==> config.mk <==
export PLATFORM = ihp-sg13g2
export DESIGN_NAME = smsdac8_decode_monitor
export DESIGN_NICKNAME = d
export VERILOG_FILES = /design/src/rtl/smsdac8_pkg.sv /design/src/rtl/smsdac8_pair_acc.sv /design/src/rtl/smsdac8_decode_monitor.sv
export SDC_FILE = /design/constraint.sdc
export NUM_CORES = 1
export LEC_CHECK = 0
export ABC_AREA = 1
export BUFFER_PORTS_ARGS = -buffer_cell sg13g2_buf_1
export CORE_MARGIN = 20
export CORE_UTILIZATION = 58
export CTS_CLUSTER_DIAMETER = 80
export DETAILED_ROUTE_END_ITERATION = 12
export HOLD_SLACK_MARGIN = 0.03
export PLACE_DENSITY = 0.87
export SETUP_SLACK_MARGIN = 0.1
export SYNTH_ARGS = -nofsm -noshare
export SYNTH_HDL_FRONTEND = slang
export SYNTH_SLANG_ARGS = --single-unit
==> constraint.sdc <==
create_clock -name clk -period 4 [get_ports clk]
set_input_delay 0.4 -clock clk [delete_from_list [all_inputs] [get_ports clk]]
set_output_delay 0.4 -clock clk [all_outputs]
set_load 0.02 [all_outputs]
==> src/rtl/smsdac8_pkg.sv <==
// Shared types and constants for the 8-bit segmented DAC decode monitor.
// Pairs are indexed 0..6 from the 64-weight pair down to the 1-weight pair.
package smsdac8_pkg;

    localparam int NPAIRS = 7;

    typedef logic [7:0] code_t;

    localparam code_t PAIR_WT [NPAIRS] = '{8'd64, 8'd32, 8'd16, 8'd8, 8'd4, 8'd2, 8'd1};

    // Returns {a, b} for pair idx; the upper bit of each pair is the a element.
    function automatic logic [1:0] pair_bits(input logic [7:0] seg_hi,
                                             input logic [5:0] seg_lo,
                                             input int unsigned idx);
        logic [13:0] all_bits;
        logic [13:0] shifted;
        all_bits = {seg_hi, seg_lo};
        shifted  = all_bits << (2 * idx);
        return shifted[13:12];
    endfunction

endpackage

==> src/rtl/smsdac8_pair_acc.sv <==
// One saturating signed usage-imbalance accumulator for a unit-element pair,
// with a sticky flag once |acc| exceeds BOUND.
module smsdac8_pair_acc #(
    parameter int ACC_W = 6,
    parameter int BOUND = 8
) (
    input  logic clk,
    input  logic rst_n,
    input  logic clr,
    input  logic en,
    input  logic a,
    input  logic b,
    output logic over
);

    localparam logic signed [ACC_W-1:0] ACC_MAX = {1'b0, {(ACC_W-1){1'b1}}};
    localparam logic signed [ACC_W-1:0] ACC_MIN = {1'b1, {(ACC_W-1){1'b0}}};
    localparam logic signed [ACC_W-1:0] ACC_ONE = {{(ACC_W-1){1'b0}}, 1'b1};

    logic signed [ACC_W-1:0] acc;
    logic signed [ACC_W-1:0] acc_nxt;
    int                      acc_int;
    logic                    over_nxt;

    always_comb begin
        acc_nxt = acc;
        if (a && !b && acc != ACC_MAX)
            acc_nxt = acc + ACC_ONE;
        else if (!a && b && acc != ACC_MIN)
            acc_nxt = acc - ACC_ONE;
        acc_int  = int'(acc_nxt);
        over_nxt = (acc_int > BOUND) || (acc_int < -BOUND);
    end

    always_ff @(posedge clk or negedge rst_n) begin
        if (!rst_n) begin
            acc  <= '0;
            over <= 1'b0;
        end else if (clr) begin
            acc  <= '0;
            over <= 1'b0;
        end else if (en) begin
            acc <= acc_nxt;
            if (over_nxt)
                over <= 1'b1;
        end
    end

endmodule

==> src/rtl/smsdac8_decode_monitor.sv <==
// Decodes the 14 DAC unit elements back to a level and checks it against the
// latency-aligned reference code. Per-pair imbalance tracking under SMSDAC_IMBAL_EN.
module smsdac8_decode_monitor
    import smsdac8_pkg::*;
#(
    parameter int DAC_LAT = 2,
    parameter int ERR_W   = 8,
    parameter int ACC_W   = 6,
    parameter int BOUND   = 8
) (
    input  logic             clk,
    input  logic             rst_n,
    input  logic             in_valid,
    input  logic [7:0]       seg_hi,
    input  logic [5:0]       seg_lo,
    input  logic [7:0]       ref_code,
    input  logic             clr,
    output logic [7:0]       dec_code,
    output logic             dec_valid,
    output logic             mismatch,
    output logic [ERR_W-1:0] err_cnt,
    output logic             imbal_flag
);

    localparam int PRIME_MAX = DAC_LAT - 1;

    logic [8:0] dec_sum;
    logic [1:0] pb;
    code_t      ref_dly;
    logic [2:0] prime_cnt;
    logic       primed;
    logic       mismatch_d;

    always_comb begin
        dec_sum = '0;
        pb      = '0;
        for (int i = 0; i < NPAIRS; i++) begin
            pb      = pair_bits(seg_hi, seg_lo, i);
            dec_sum = dec_sum + 9'(PAIR_WT[i]) * (9'(pb[1]) + 9'(pb[0]));
        end
    end

    // Delay counted in valid samples: the tap holds the ref of DAC_LAT-1 samples ago.
    generate
        if (DAC_LAT == 1) begin : g_nodly
            assign ref_dly = ref_code;
        end else begin : g_dly
            code_t ref_sr [DAC_LAT-1];
            always_ff @(posedge clk or negedge rst_n) begin
                if (!rst_n) begin
                    for (int i = 0; i < DAC_LAT-1; i++)
                        ref_sr[i] <= '0;
                end else if (in_valid) begin
                    ref_sr[0] <= ref_code;
                    for (int i = 1; i < DAC_LAT-1; i++)
                        ref_sr[i] <= ref_sr[i-1];
                end
            end
            assign ref_dly = ref_sr[DAC_LAT-2];
        end
    endgenerate

    assign primed     = (prime_cnt == 3'(PRIME_MAX));
    assign mismatch_d = in_valid && !clr && primed && (dec_sum[7:0] != ref_dly);

    always_ff @(posedge clk or negedge rst_n) begin
        if (!rst_n) begin
            prime_cnt <= '0;
            err_cnt   <= '0;
            mismatch  <= 1'b0;
            dec_valid <= 1'b0;
            dec_code  <= '0;
        end else begin
            dec_valid <= in_valid;
            mismatch  <= mismatch_d;
            if (in_valid)
                dec_code <= dec_sum[7:0];
            if (clr) begin
                prime_cnt <= '0;
                err_cnt   <= '0;
            end else begin
                if (in_valid && !primed)
                    prime_cnt <= prime_cnt + 3'd1;
                if (mismatch_d && err_cnt != '1)
                    err_cnt <= err_cnt + 1'b1;
            end
        end
    end

`ifdef SMSDAC_IMBAL_EN
    logic [NPAIRS-1:0] pair_over;

    for (genvar g = 0; g < NPAIRS; g++) begin : g_acc
        logic [1:0] ab;
        assign ab = pair_bits(seg_hi, seg_lo, g);
        smsdac8_pair_acc #(
            .ACC_W (ACC_W),
            .BOUND (BOUND)
        ) u_acc (
            .clk   (clk),
            .rst_n (rst_n),
            .clr   (clr),
            .en    (in_valid),
            .a     (ab[1]),
            .b     (ab[0]),
            .over  (pair_over[g])
        );
    end

    assign imbal_flag = |pair_over;
`else
    assign imbal_flag = 1'b0;
`endif

endmodule

=== Word-level counts from Yosys, hierarchy flattened ===
Index checks and enable logic that the tools add are counted.

* Register bits: 29
* Input port bits: 26
* Output and inout port bits: 19
* Logic and storage cells: 37

* $add $sub $neg: 15
* Eq/ne operators: 3
* Muxes and demuxes: 4
* Reduce and logical (&&, ||, !) cells: 9

{| class="wikitable"
|+ Operators by type and width
! cell !! number
|-
| $mux W8 || 2
|-
| $add A1 B1 Y2 || 7
|-
| $add A8 B1 Y8 const B || 1
|-
| $add A8 B2 Y8 || 1
|-
| $add A8 B3 Y8 || 1
|-
| $add A8 B4 Y8 || 1
|-
| $add A8 B5 Y8 || 1
|-
| $add A8 B6 Y8 || 1
|-
| $add A8 B7 Y8 || 1
|-
| $ne A8 B8 Y1 || 1
|-
| $ne A8 B8 Y1 const B || 1
|-
| $mux W3 || 2
|-
| $logic_and A1 B1 Y1 || 5
|-
| $reduce_bool A2 Y1 || 2
|-
| $add A3 B1 Y3 const B || 1
|-
| $eq A3 B1 Y1 const B || 1
|-
| $logic_not A1 Y1 || 2
|}

=== Longest topological paths before layout ===
Gate-level depths: netlist (run 1).

* Depth after elaboration: 12
* Mapped depth: 17
* Gate-level depth less buffers: 17

=== Least setup slack after synthesis (run 1) ===
No wires, ideal clock.

* Kind: in2reg
* From: input port seg_lo[1]
* To: register err_cnt[6]
* Setup time: 0.118 ns
* Arrival: 1.533 ns
* Required time: 3.882 ns
* Setup slack: 2.349 ns
* Stages on the path: 16
* Buffers on the path: 0
* Cells stage by stage: nand2_2 > o21ai_1 > nand2_1 > nand2_2 > nand3_1 > nand2_2 > nand2_2 > nand2_2 > nand2_2 > nand2_2 > nand2_1 > nand2_1 > nand3_1 > nand3_1 > nand3_1 > nand2b_2

* Longest elaborated chain between the ends: 6

{| class="wikitable"
|+ RTL lines
! element !! RTL line !! text
|-
| start, declared || smsdac8_decode_monitor.sv:15 || <nowiki>input logic [5:0] seg_lo,</nowiki>
|-
| $add A1 B1 Y2 || smsdac8_decode_monitor.sv:39 || <nowiki>dec_sum = dec_sum + 9'(PAIR_WT[i]) * (9'(pb[1]) + 9'(pb[0]));</nowiki>
|-
| $add A8 B2 Y8 || smsdac8_decode_monitor.sv:39 ||
|-
| $ne A8 B8 Y1 || smsdac8_decode_monitor.sv:64 || <nowiki>assign mismatch_d = in_valid && !clr && primed && (dec_sum[7:0] != ref_dly);</nowiki>
|-
| $logic_and A1 B1 Y1 || smsdac8_decode_monitor.sv:64 ||
|-
| $logic_and A1 B1 Y1 || smsdac8_decode_monitor.sv:84 || <nowiki>if (mismatch_d && err_cnt != '1)</nowiki>
|-
| $reduce_bool A2 Y1 (no line) || n/a ||
|-
| end signal, assigned || smsdac8_decode_monitor.sv:85 || <nowiki>err_cnt <= err_cnt + 1'b1;</nowiki>
|-
| end, declared || smsdac8_decode_monitor.sv:21 || <nowiki>output logic [ERR_W-1:0] err_cnt,</nowiki>
|}

Every way passes these cells.
A chain may end at the register's enable or synchronous reset.

=== Worst setup path in the final report (run 1) ===
* From: input port seg_lo[1]
* To: register err_cnt[4]

The elaborated chain is that of the path after synthesis.

==> impl_metrics.tcl, run 1 <==
set metrics [dict create \
    end_kind "flop" \
    die_x_microns 112 \
    antenna_left 0 \
    critPathMaxFanout 7 \
    yosysWarnings 1 \
    cts_resized 0 \
    clkTransAtPathRegs_ns 0.03 \
    slew_viol_final 0 \
    grt_pass1_vias 1360 \
    fin_crit_ns 1.76 \
    path_cells "buf_1, nand2_2, o21ai_1, nand2_1, nand2_2, nand3_1, nand2_2, nand2_2, nand2_2, nand2_2, nand3_1, nand2_1, nand3_1, nand3_1, nand3_1, nand2_1" \
    avgSynthCellArea_sq_um 14.8 \
    required_ns 4.10 \
    hold_path_class "reg2reg" \
    clock-skew-final_ns 0.00379 \
    dieHeight_microns 112 \
    grt_max_degree 9 \
    holdBufCountCts 0 \
    root_buffer "buf_4" \
    tightestPinTransition_ns 0.262 \
    drc 0 \
    rows 18 \
    synth_fp_nets 229 \
    setup_viol 0 \
    io_buffers 43 \
    synth_top_cell_area_share_pct 47.3 \
    synth_top_area_cell "dfrbpq_1" \
    finalWorstSetupSlack_ns 2.24 \
    viasPerCell 5.20 \
    dominantRegCellSynth "dfrbpq_1" \
    cts_setup_buffers 0 \
    syn_area_sq_mm 0.00300 \
    start_util_pct 61.7 \
    synthTopCellsByCount "nand2_1, dfrbpq_1, inv_1, nand3_1, xnor2_1" \
    grtUsageTotal_pct 6.08 \
    core_sq_mm 0.00487 \
    clk_latency_ns 0.22 \
    syn_to_final_growth_pct 16.5 \
    grt_overflow 0 \
    grt_use_metal2_pct 17.2 \
    setup_tns_ns 0 \
    use_metal3_pct 8.34 \
    synthTopCellsByArea "dfrbpq_1, nand2_1, nand3_1, xnor2_1, inv_1" \
    multi_input_area_sq_mm 0.00142 \
    hold_viol_final 0 \
    cts_sinks 29 \
    metal4_usage_pct 0 \
    dieArea_sq_mm 0.0125 \
    crit_arrival_ns 1.86 \
    wl_microns 5140 \
    tapCellCount 0 \
    ir_worst_vdd_uv 1160 \
    wire_per_inst_microns 19.5 \
    ys_ff_latch 29 \
    relSlewSlack_pct 89.5 \
    cts-htree-levels 3 \
    ios 45 \
    fin_hold_ws_ns 0.291 \
    drv_fanout 0 \
    yosysUniqueCellTypes 23 \
    via_count 1368 \
    dp_worst_setup_slack_ns 2.04 \
    n_antenna_cell 0 \
    fmax_mhz 569 \
    fin_crit_sh_pct 43.9 \
    cp-start-kind "primary input" \
    status "completed" \
    critPathMostFrequentCell "nand2_2" \
    drive_above_1_share_pct 7.60 \
    crit_path_top_delay_cell "nand3_1" \
    top_usage_layer "Metal2" \
    fillers 227 \
    grt_setup_unrepaired "false" \
    nets 288 \
    seq_area_sq_mm 0.00142 \
    antenna_found_initial 0 \
    routabilityCongestion 0.516 \
    placed_cell_area_sq_mm 0.00335 \
    drt_iter0_markers 35 \
    post-route-util_pct 71.9 \
    yosysMostFrequentCell "nand2_1" \
    final_area_sq_mm 0.00350 \
    power_density_mw_per_mm2 199 \
    first_pass_iters 4 \
    setup.worst_path.class "in2reg" \
    dp_hpwl_microns 4200 \
    grt_pass1_wl_microns 8110 \
    cts_inserted_buffers 9 \
    synth_cells 203 \
    clockBufferDepth 2 \
    max_stage_delay_ns 0.23 \
    yosysSeqAreaShare_pct 47.3 \
    maxCapViolCount 0 \
    cts_tree "done" \
    p_leak_nw 105 \
]
## worst max-delay path: cells and delay by family
family	cells	cell delay [ns]
compound gates	1	0.14
buf+inv	1	0.08
simple gates	14	1.22
## cell usage in the layout (no fill, tap or decap), types with 2 or more instances in the layout
cell,n
nor2b_1,2
xnor2_1,13
a21oi_1,12
nor3_1,4
mux2_1,5
buf_1,52
nor2_1,11
o21ai_1,8
nand3_1,24
nand2_1,39
dfrbpq_1,29
nand2b_1,7
buf_4,9
inv_1,27
nand2_2,7
xor2_1,6
## cell type report
type                       count  share of cell area, %
clock buffer                   9                   3.73
clock inverter                 3                  0.467
inverter                      24                   3.73
multi-input combinational    145                   40.5
sequential                    29                   40.6
tie                            1                  0.207
timing repair buffer          52                   10.8
## power by group
group          total (W)  switching [W]  internal, W
logic           0.000107      0.0000643    0.0000427
registers       0.000436      0.0000106     0.000425
clock network   0.000155      0.0000703    0.0000842
total           0.000698       0.000145     0.000552
## path summary, 6_finish.rpt
| check | from | to | slack [ns] | cells past startpoint |
|---|---|---|---|---|
| setup / recovery | seg_lo[1] | err_cnt[4] | 2.24 | 16 |
| hold / removal | dec_code[6] | dec_code[6] | 0.29 | 2 |
| setup reg to reg | err_cnt[0] | err_cnt[4] | 2.60 | 14 |
| hold reg to reg | dec_code[6] | dec_code[6] | 0.29 | 2 |
| max in group asynchronous | rst_n | dec_code[7] | 3.09 | 3 |
| min in group asynchronous | rst_n | g_dly.ref_sr[4] | 0.47 | 1 |
## registers in the layout, summed over array words and instances (netlist names)
name and cells:
dec_valid 1, mismatch 1, err_cnt 8, prime_cnt 3
g_dly.ref_sr 8, dec_code 8
## stage by stage
step	cells	total power, W
floorplan	203	0.000512
global placement	251	0.000545
detailed placement	251	0.000548
CTS	263	0.000703
global route	263	0.000729
finish	263	0.000698
## logic make-up (layout without fill, tap and decap cells)
kind of cell    count (synthesis)  count (layout)  synth area share [%]
simple gates                   99              99                  28.0
xor+xnor                       19              19                  9.18
flops                          29              29                  47.3
compound gates                 22              22                  6.95
mux                             5               5                  3.02
buf+inv                        28              88                  5.32
other cells                     1               1                 0.242
## routing by layer
metal	up-vias	wire [microns]
Metal1	793	-
Metal2	563	3140
Metal3	12	1960
Metal4	0	34
Metal5	-	0
No activity file was read; power rests on OpenSTA's default activity.
==> run 2: changes to the inputs <==
- CORE_UTILIZATION: 58 -> 49
- PLACE_DENSITY: 0.87 -> 0.78
- clock period: 4 -> 1.6 ns (I/O delays scaled with it)
==> run 2 against run 1 <==
  * Combinational power grew to 2.9 times the previous value
  * Clock-buffer cell count is the same
  * Via count grew 9.6%
  * Clock power grew 140%
  * Die area grew 12%
  * Setup slack lost 2.1 ns
  * Sequential power grew to 2.5 times the previous value
  * Non-clock buffer count grew 29
  * Critical path depth is the same
  * Flip-flop and latch count is the same
  * Highest routed layer unchanged
==> impl_metrics.tcl, run 2 (synthesized netlist as in run 1, its figures left out) <==
set metrics [dict create \
    comb_power_share_pct 17.6 \
    clock-skew-final_ns 0.00489 \
    die_x_microns 118 \
    fin_crit_sh_pct 92.9 \
    clk_latency_ns 0.22 \
    seq_area_sq_mm 0.00142 \
    clockBufferDepth 2 \
    first_pass_iters 4 \
    path_buf_inv 2 \
    finalWorstSetupSlack_ns 0.114 \
    cp-start-kind "primary input" \
    root_buffer "buf_4" \
    dp_hpwl_microns 4260 \
    max_stage_delay_ns 0.19 \
    dieArea_sq_mm 0.0140 \
    setup_viol 0 \
    cts_inserted_buffers 9 \
    relSlewSlack_pct 91.1 \
    core_sq_mm 0.00588 \
    multi_input_area_sq_mm 0.00143 \
    maxCapViolCount 0 \
    dp_worst_setup_slack_ns -0.0225 \
    drive_above_1_share_pct 11.3 \
    cts_sinks 29 \
    hold_viol_final 0 \
    nets 317 \
    wire_per_inst_microns 19.1 \
    n_antenna_cell 0 \
    cts-htree-levels 3 \
    power.switching_w 0.000365 \
    rows 20 \
    pwr-share-clk_pct 21.1 \
    via_count 1499 \
    switching_share_pct 20.5 \
    tapCellCount 0 \
    tightestPinTransition_ns 0.224 \
    end_kind "flop" \
    fin_crit_ns 1.49 \
    final_cell_mix "buf_1, nand2_1, dfrbpq_1" \
    path_cells "buf_1, xor2_1, nand2_1, nand2_2, nand3_1, nand2_2, nand2_2, nand2_2, nand2_2, buf_2, a21oi_2, nor2_2, nor2b_2, nor3_2, nand3_1, nand2_1" \
    crit_path_top_delay_cell "nor3_2" \
    grt_setup_unrepaired "true" \
    metal4_length_microns 113 \
    fmax_mhz 673 \
    crit_arrival_ns 1.59 \
    wl_metal2_microns 3450 \
    ir_worst_vdd_uv 4570 \
    clkTransAtPathRegs_ns 0.04 \
    io_buffers 43 \
    crit_family "simple AND/OR/NAND/NOR gates" \
    seq_power_share_pct 61.3 \
    required_ns 1.70 \
    viasPerCell 5.13 \
    syn_to_final_growth_pct 27.3 \
    drv_fanout 0 \
    wl_microns 5570 \
    slew_viol_final 0 \
    power_density_mw_per_mm2 466 \
    routabilityCongestion 0.499 \
    cts_tree "done" \
    antenna_left 0 \
    reg_top3 "dec_code (8), err_cnt (8), g_dly.ref_sr (8)" \
    drc 0 \
    setup.worst_path.class "in2reg" \
    dieHeight_microns 118 \
    drt_iter0_markers 60 \
    hold_path_class "in2reg" \
    p_int_w 0.00141 \
    grt_max_degree 9 \
    grt_overflow 0 \
    grt_pass1_vias 1457 \
    setup_tns_ns 0 \
    ios 45 \
    grtUsageTotal_pct 5.63 \
    wl_metal3_microns 2000 \
    fillers 332 \
    post-route-util_pct 65.0 \
    holdBufCountCts 0 \
    critPathMaxFanout 6 \
    p_leak_nw 145 \
    antenna_found_initial 0 \
    start_util_pct 51.1 \
    grt_pass1_wl_microns 8610 \
    status "completed" \
    critPathMostFrequentCell "nand2_2" \
    final_common_cell "buf_1" \
]
==> run 2: changes by cell type in the layout (fill, tap and decap cells not counted), sizes merged <==
cell	change
buf	+29
==> run 2: layout make-up <==
cell class | instances | area share, %
multi-input cells | 145 | 37.3
tie cells | 1 | 0.190
flip-flops and latches | 29 | 37.2
repair buffers | 81 | 18.0
inverters | 24 | 3.42
clock buffers | 9 | 3.42
clock inverters | 3 | 0.427
==> run 2: path summary, 6_finish.rpt <==
| check | start | to | slack [ns] | depth (start not counted) |
|---|---|---|---|---|
| setup / recovery | seg_lo[4] | err_cnt[0] | 0.11 | 16 |
| hold / removal | ref_code[7] | g_dly.ref_sr[7] | 0.11 | 3 |
| max in group asynchronous | rst_n | g_dly.ref_sr[7] | 0.91 | 3 |
| hold reg to reg | dec_code[6] | dec_code[6] | 0.29 | 2 |
| min in group asynchronous | rst_n | err_cnt[0] | 0.26 | 1 |
| setup reg to reg | err_cnt[0] | err_cnt[6] | 0.26 | 15 |
==> run 2: metrics by stage <==
step           std cells  total power (W)  hold slack (ns)  instance area (sq um)
2_1_floorplan        203          0.00128            0.192                   3000
3_3_place_gp         274          0.00138            0.281                   3530
3_5_place_dp         274          0.00139            0.282                   3530
4_1_cts              286          0.00177           0.0981                   3670
5_1_grt              292          0.00187           0.0848                   3820
6_report             292          0.00178            0.106                   3820
==> run 2: worst reg2reg max path: stages, from the launching register on <==
cell and delay, ns:
dfrbpq_2 0.22, nand2_1 0.09, inv_1 0.04, nand2_1 0.06, inv_1 0.04, nand2_1 0.08, inv_1 0.06, nand3_1 0.08
inv_1 0.06, nand2_1 0.06, nor2_1 0.11, inv_1 0.05, nand3_1 0.04, buf_4 0.11, nand3_1 0.09, nand2b_2 0.04
==> run 2: power groups by stage <==
stage	clock [W]	sequential, W	combinational [W]
2_1_floorplan	0	0.00112	0.000162
3_3_place_gp	0	0.00110	0.000285
3_5_place_dp	0	0.00110	0.000289
4_1_cts	0.000389	0.00109	0.000292
5_1_grt	0.000419	0.00110	0.000350
6_report	0.000376	0.00109	0.000313
==> run 2: layer usage <==
layer	up-vias	track usage, %	share of wire, %
Metal1	851	-	-
Metal2	625	15.9	62
Metal5	-	0	0
Metal4	0	0	2.0
Metal3	23	7.73	36
==> run 2: timing repair <==
item                                    4_1_cts  5_1_grt
setup buffers                                 0        6
endpoints found under the setup margin        0        8
gates resized for setup                       0       17
==> run 3: changes to the inputs <==
- CORE_UTILIZATION: 49 -> 58
- PLACE_DENSITY: 0.78 -> 0.87
- clock period: 1.6 -> 1.8 ns (I/O delays scaled with it)
==> run 3 against run 2 <==
  * Power down 13%
  * Worst hold slack better by 0.014 ns
  * Clock power down 8.0%
  * Sequential share of layout area up 3.4 points
  * Die area down 10%
  * Clock-buffer cell count unchanged
  * Critical path depth unchanged
  * Routed wire length down 6.0%
==> impl_metrics.tcl, run 3 (synthesized netlist as in run 1, its figures left out) <==
set metrics [dict create \
    io_buffers 43 \
    p_leak_nw 102 \
    critPathMostFrequentCell "nand2_2" \
    crit_path_top_delay_cell "nand3_1" \
    setup_viol 0 \
    crit_family "simple AND/OR/NAND/NOR gates" \
    cts_resized 0 \
    fmax_mhz 645 \
    dieArea_sq_mm 0.0125 \
    holdBufCountCts 0 \
    cts_inserted_buffers 9 \
    end_kind "flop" \
    critPathMaxFanout 7 \
    routed.top_layer "Metal4" \
    dieHeight_microns 112 \
    hold_path_class "in2reg" \
    setup_tns_ns 0 \
    maxCapViolCount 0 \
    antenna_found_initial 0 \
    fillers 248 \
    root_buffer "buf_4" \
    grtUsageTotal_pct 6.28 \
    power_density_mw_per_mm2 444 \
    setup.worst_path.class "in2reg" \
    wl_microns 5230 \
    cts-htree-levels 3 \
    slew_viol_final 0 \
    clock-skew-final_ns 0.00496 \
    drive_above_1_share_pct 7.60 \
    first_pass_iters 4 \
    drv_fanout 0 \
    multi_input_area_sq_mm 0.00142 \
    grt_max_degree 9 \
    required_ns 1.90 \
    status "completed" \
    ir_worst_vdd_uv 3860 \
    die_x_microns 112 \
    cp-start-kind "primary input" \
    n_antenna_cell 0 \
    drt_iter0_markers 47 \
    grt_overflow 0 \
    grt_pass1_vias 1435 \
    fin_crit_ns 1.55 \
    clk_latency_ns 0.22 \
    dp_worst_setup_slack_ns 0.0441 \
    antenna_left 0 \
    cts_sinks 29 \
    viasPerCell 5.17 \
    tapCellCount 0 \
    ios 45 \
    wl_metal2_microns 3160 \
    grt_setup_unrepaired "false" \
    reg_top3 "dec_code (8), err_cnt (8), g_dly.ref_sr (8)" \
    routabilityCongestion 0.519 \
    max_stage_delay_ns 0.25 \
    final_cell_mix "buf_1, nand2_1, dfrbpq_1" \
    clkTransAtPathRegs_ns 0.04 \
    seq_area_sq_mm 0.00142 \
    start_util_pct 61.7 \
    cts_tree "done" \
    cts_setup_buffers 0 \
    finalWorstSetupSlack_ns 0.251 \
    core_sq_mm 0.00487 \
    final_common_cell "buf_1" \
    nets 288 \
    tightestPinTransition_ns 0.284 \
    path_cells "buf_1, nand2_2, o21ai_1, nand2_1, nand2_2, nand3_1, nand2_2, nand2_2, nand2_2, nand2_2, nand3_1, nand2_1, nand3_1, nand3_1, nand3_1, nand2_1" \
    hold_viol_final 0 \
    fin_crit_sh_pct 86.1 \
    wire_per_inst_microns 19.9 \
    grt_pass1_wl_microns 8550 \
    clockBufferDepth 2 \
    dp_hpwl_microns 4210 \
    metal4_length_microns 32 \
    relSlewSlack_pct 88.7 \
    path_buf_inv 1 \
    rows 18 \
    wl_metal3_microns 2040 \
    syn_to_final_growth_pct 16.5 \
    drc 0 \
    via_count 1359 \
    crit_arrival_ns 1.65 \
]
run 3: cell count changes in the layout (fill, tap and decap cells not counted), sizes merged:
| cell | previous run | this run |
|---|---|---|
| buf | 90 | 61 |
run 3: area by class of cell:
type / instances / area share (%)
Timing Repair Buffer: 52 / 10.8
Clock buffer: 9 / 3.73
Sequential cell: 29 / 40.6
Inverter: 24 / 3.73
Clock inverter: 3 / 0.467
Tie cell: 1 / 0.207
Multi-Input combinational cell: 145 / 40.5
run 3: through the flow:
stage               power [W]  area (sq um)  hold slack (ns)  instances  utilization [%]
floorplan             0.00114          3000            0.212        203                -
global placement      0.00121          3350            0.281        251             68.9
detailed placement    0.00122          3350            0.286        251             68.9
CTS                   0.00156          3500            0.115        263             71.9
global route          0.00162          3500            0.111        263             71.9
finish                0.00155          3500            0.120        263             71.9
run 3: worst paths after layout:
kind                        startpoint         endpoint  slack (ns)  cells after the start
max reg2reg                 err_cnt[0]       err_cnt[0]        0.39                     14
min reg2reg                dec_code[6]      dec_code[6]        0.29                      2
min in group asynchronous        rst_n     prime_cnt[1]        0.21                      1
max in group asynchronous        rst_n      dec_code[7]        1.04                      3
max                          seg_lo[1]       err_cnt[0]        0.25                     16
min                        ref_code[5]  g_dly.ref_sr[5]        0.12                      3
run 3: where the power goes:
group	switching (W)	internal [W]
combinational	0.000144	0.0000949
sequential	0.0000228	0.000945
clock	0.000158	0.000187
run 3: worst reg2reg max path, stage by stage (launching register included):
cell      delay (ns)
dfrbpq_1        0.25
nand2_1         0.11
inv_1           0.05
nand2_1         0.07
inv_1           0.04
nand2_1         0.08
inv_1           0.06
nand3_1         0.07
inv_1           0.05
nand2_1         0.06
nor2_1          0.10
inv_1           0.05
nand3_1         0.13
nand3_1         0.12
nand2_1         0.05
run 3: metal layers:
metal   vias to the layer above  GRT usage, %
Metal1                      792             -
Metal2                      558          17.8
Metal3                        9          8.55
Metal4                        0             0
Metal5                        -             0
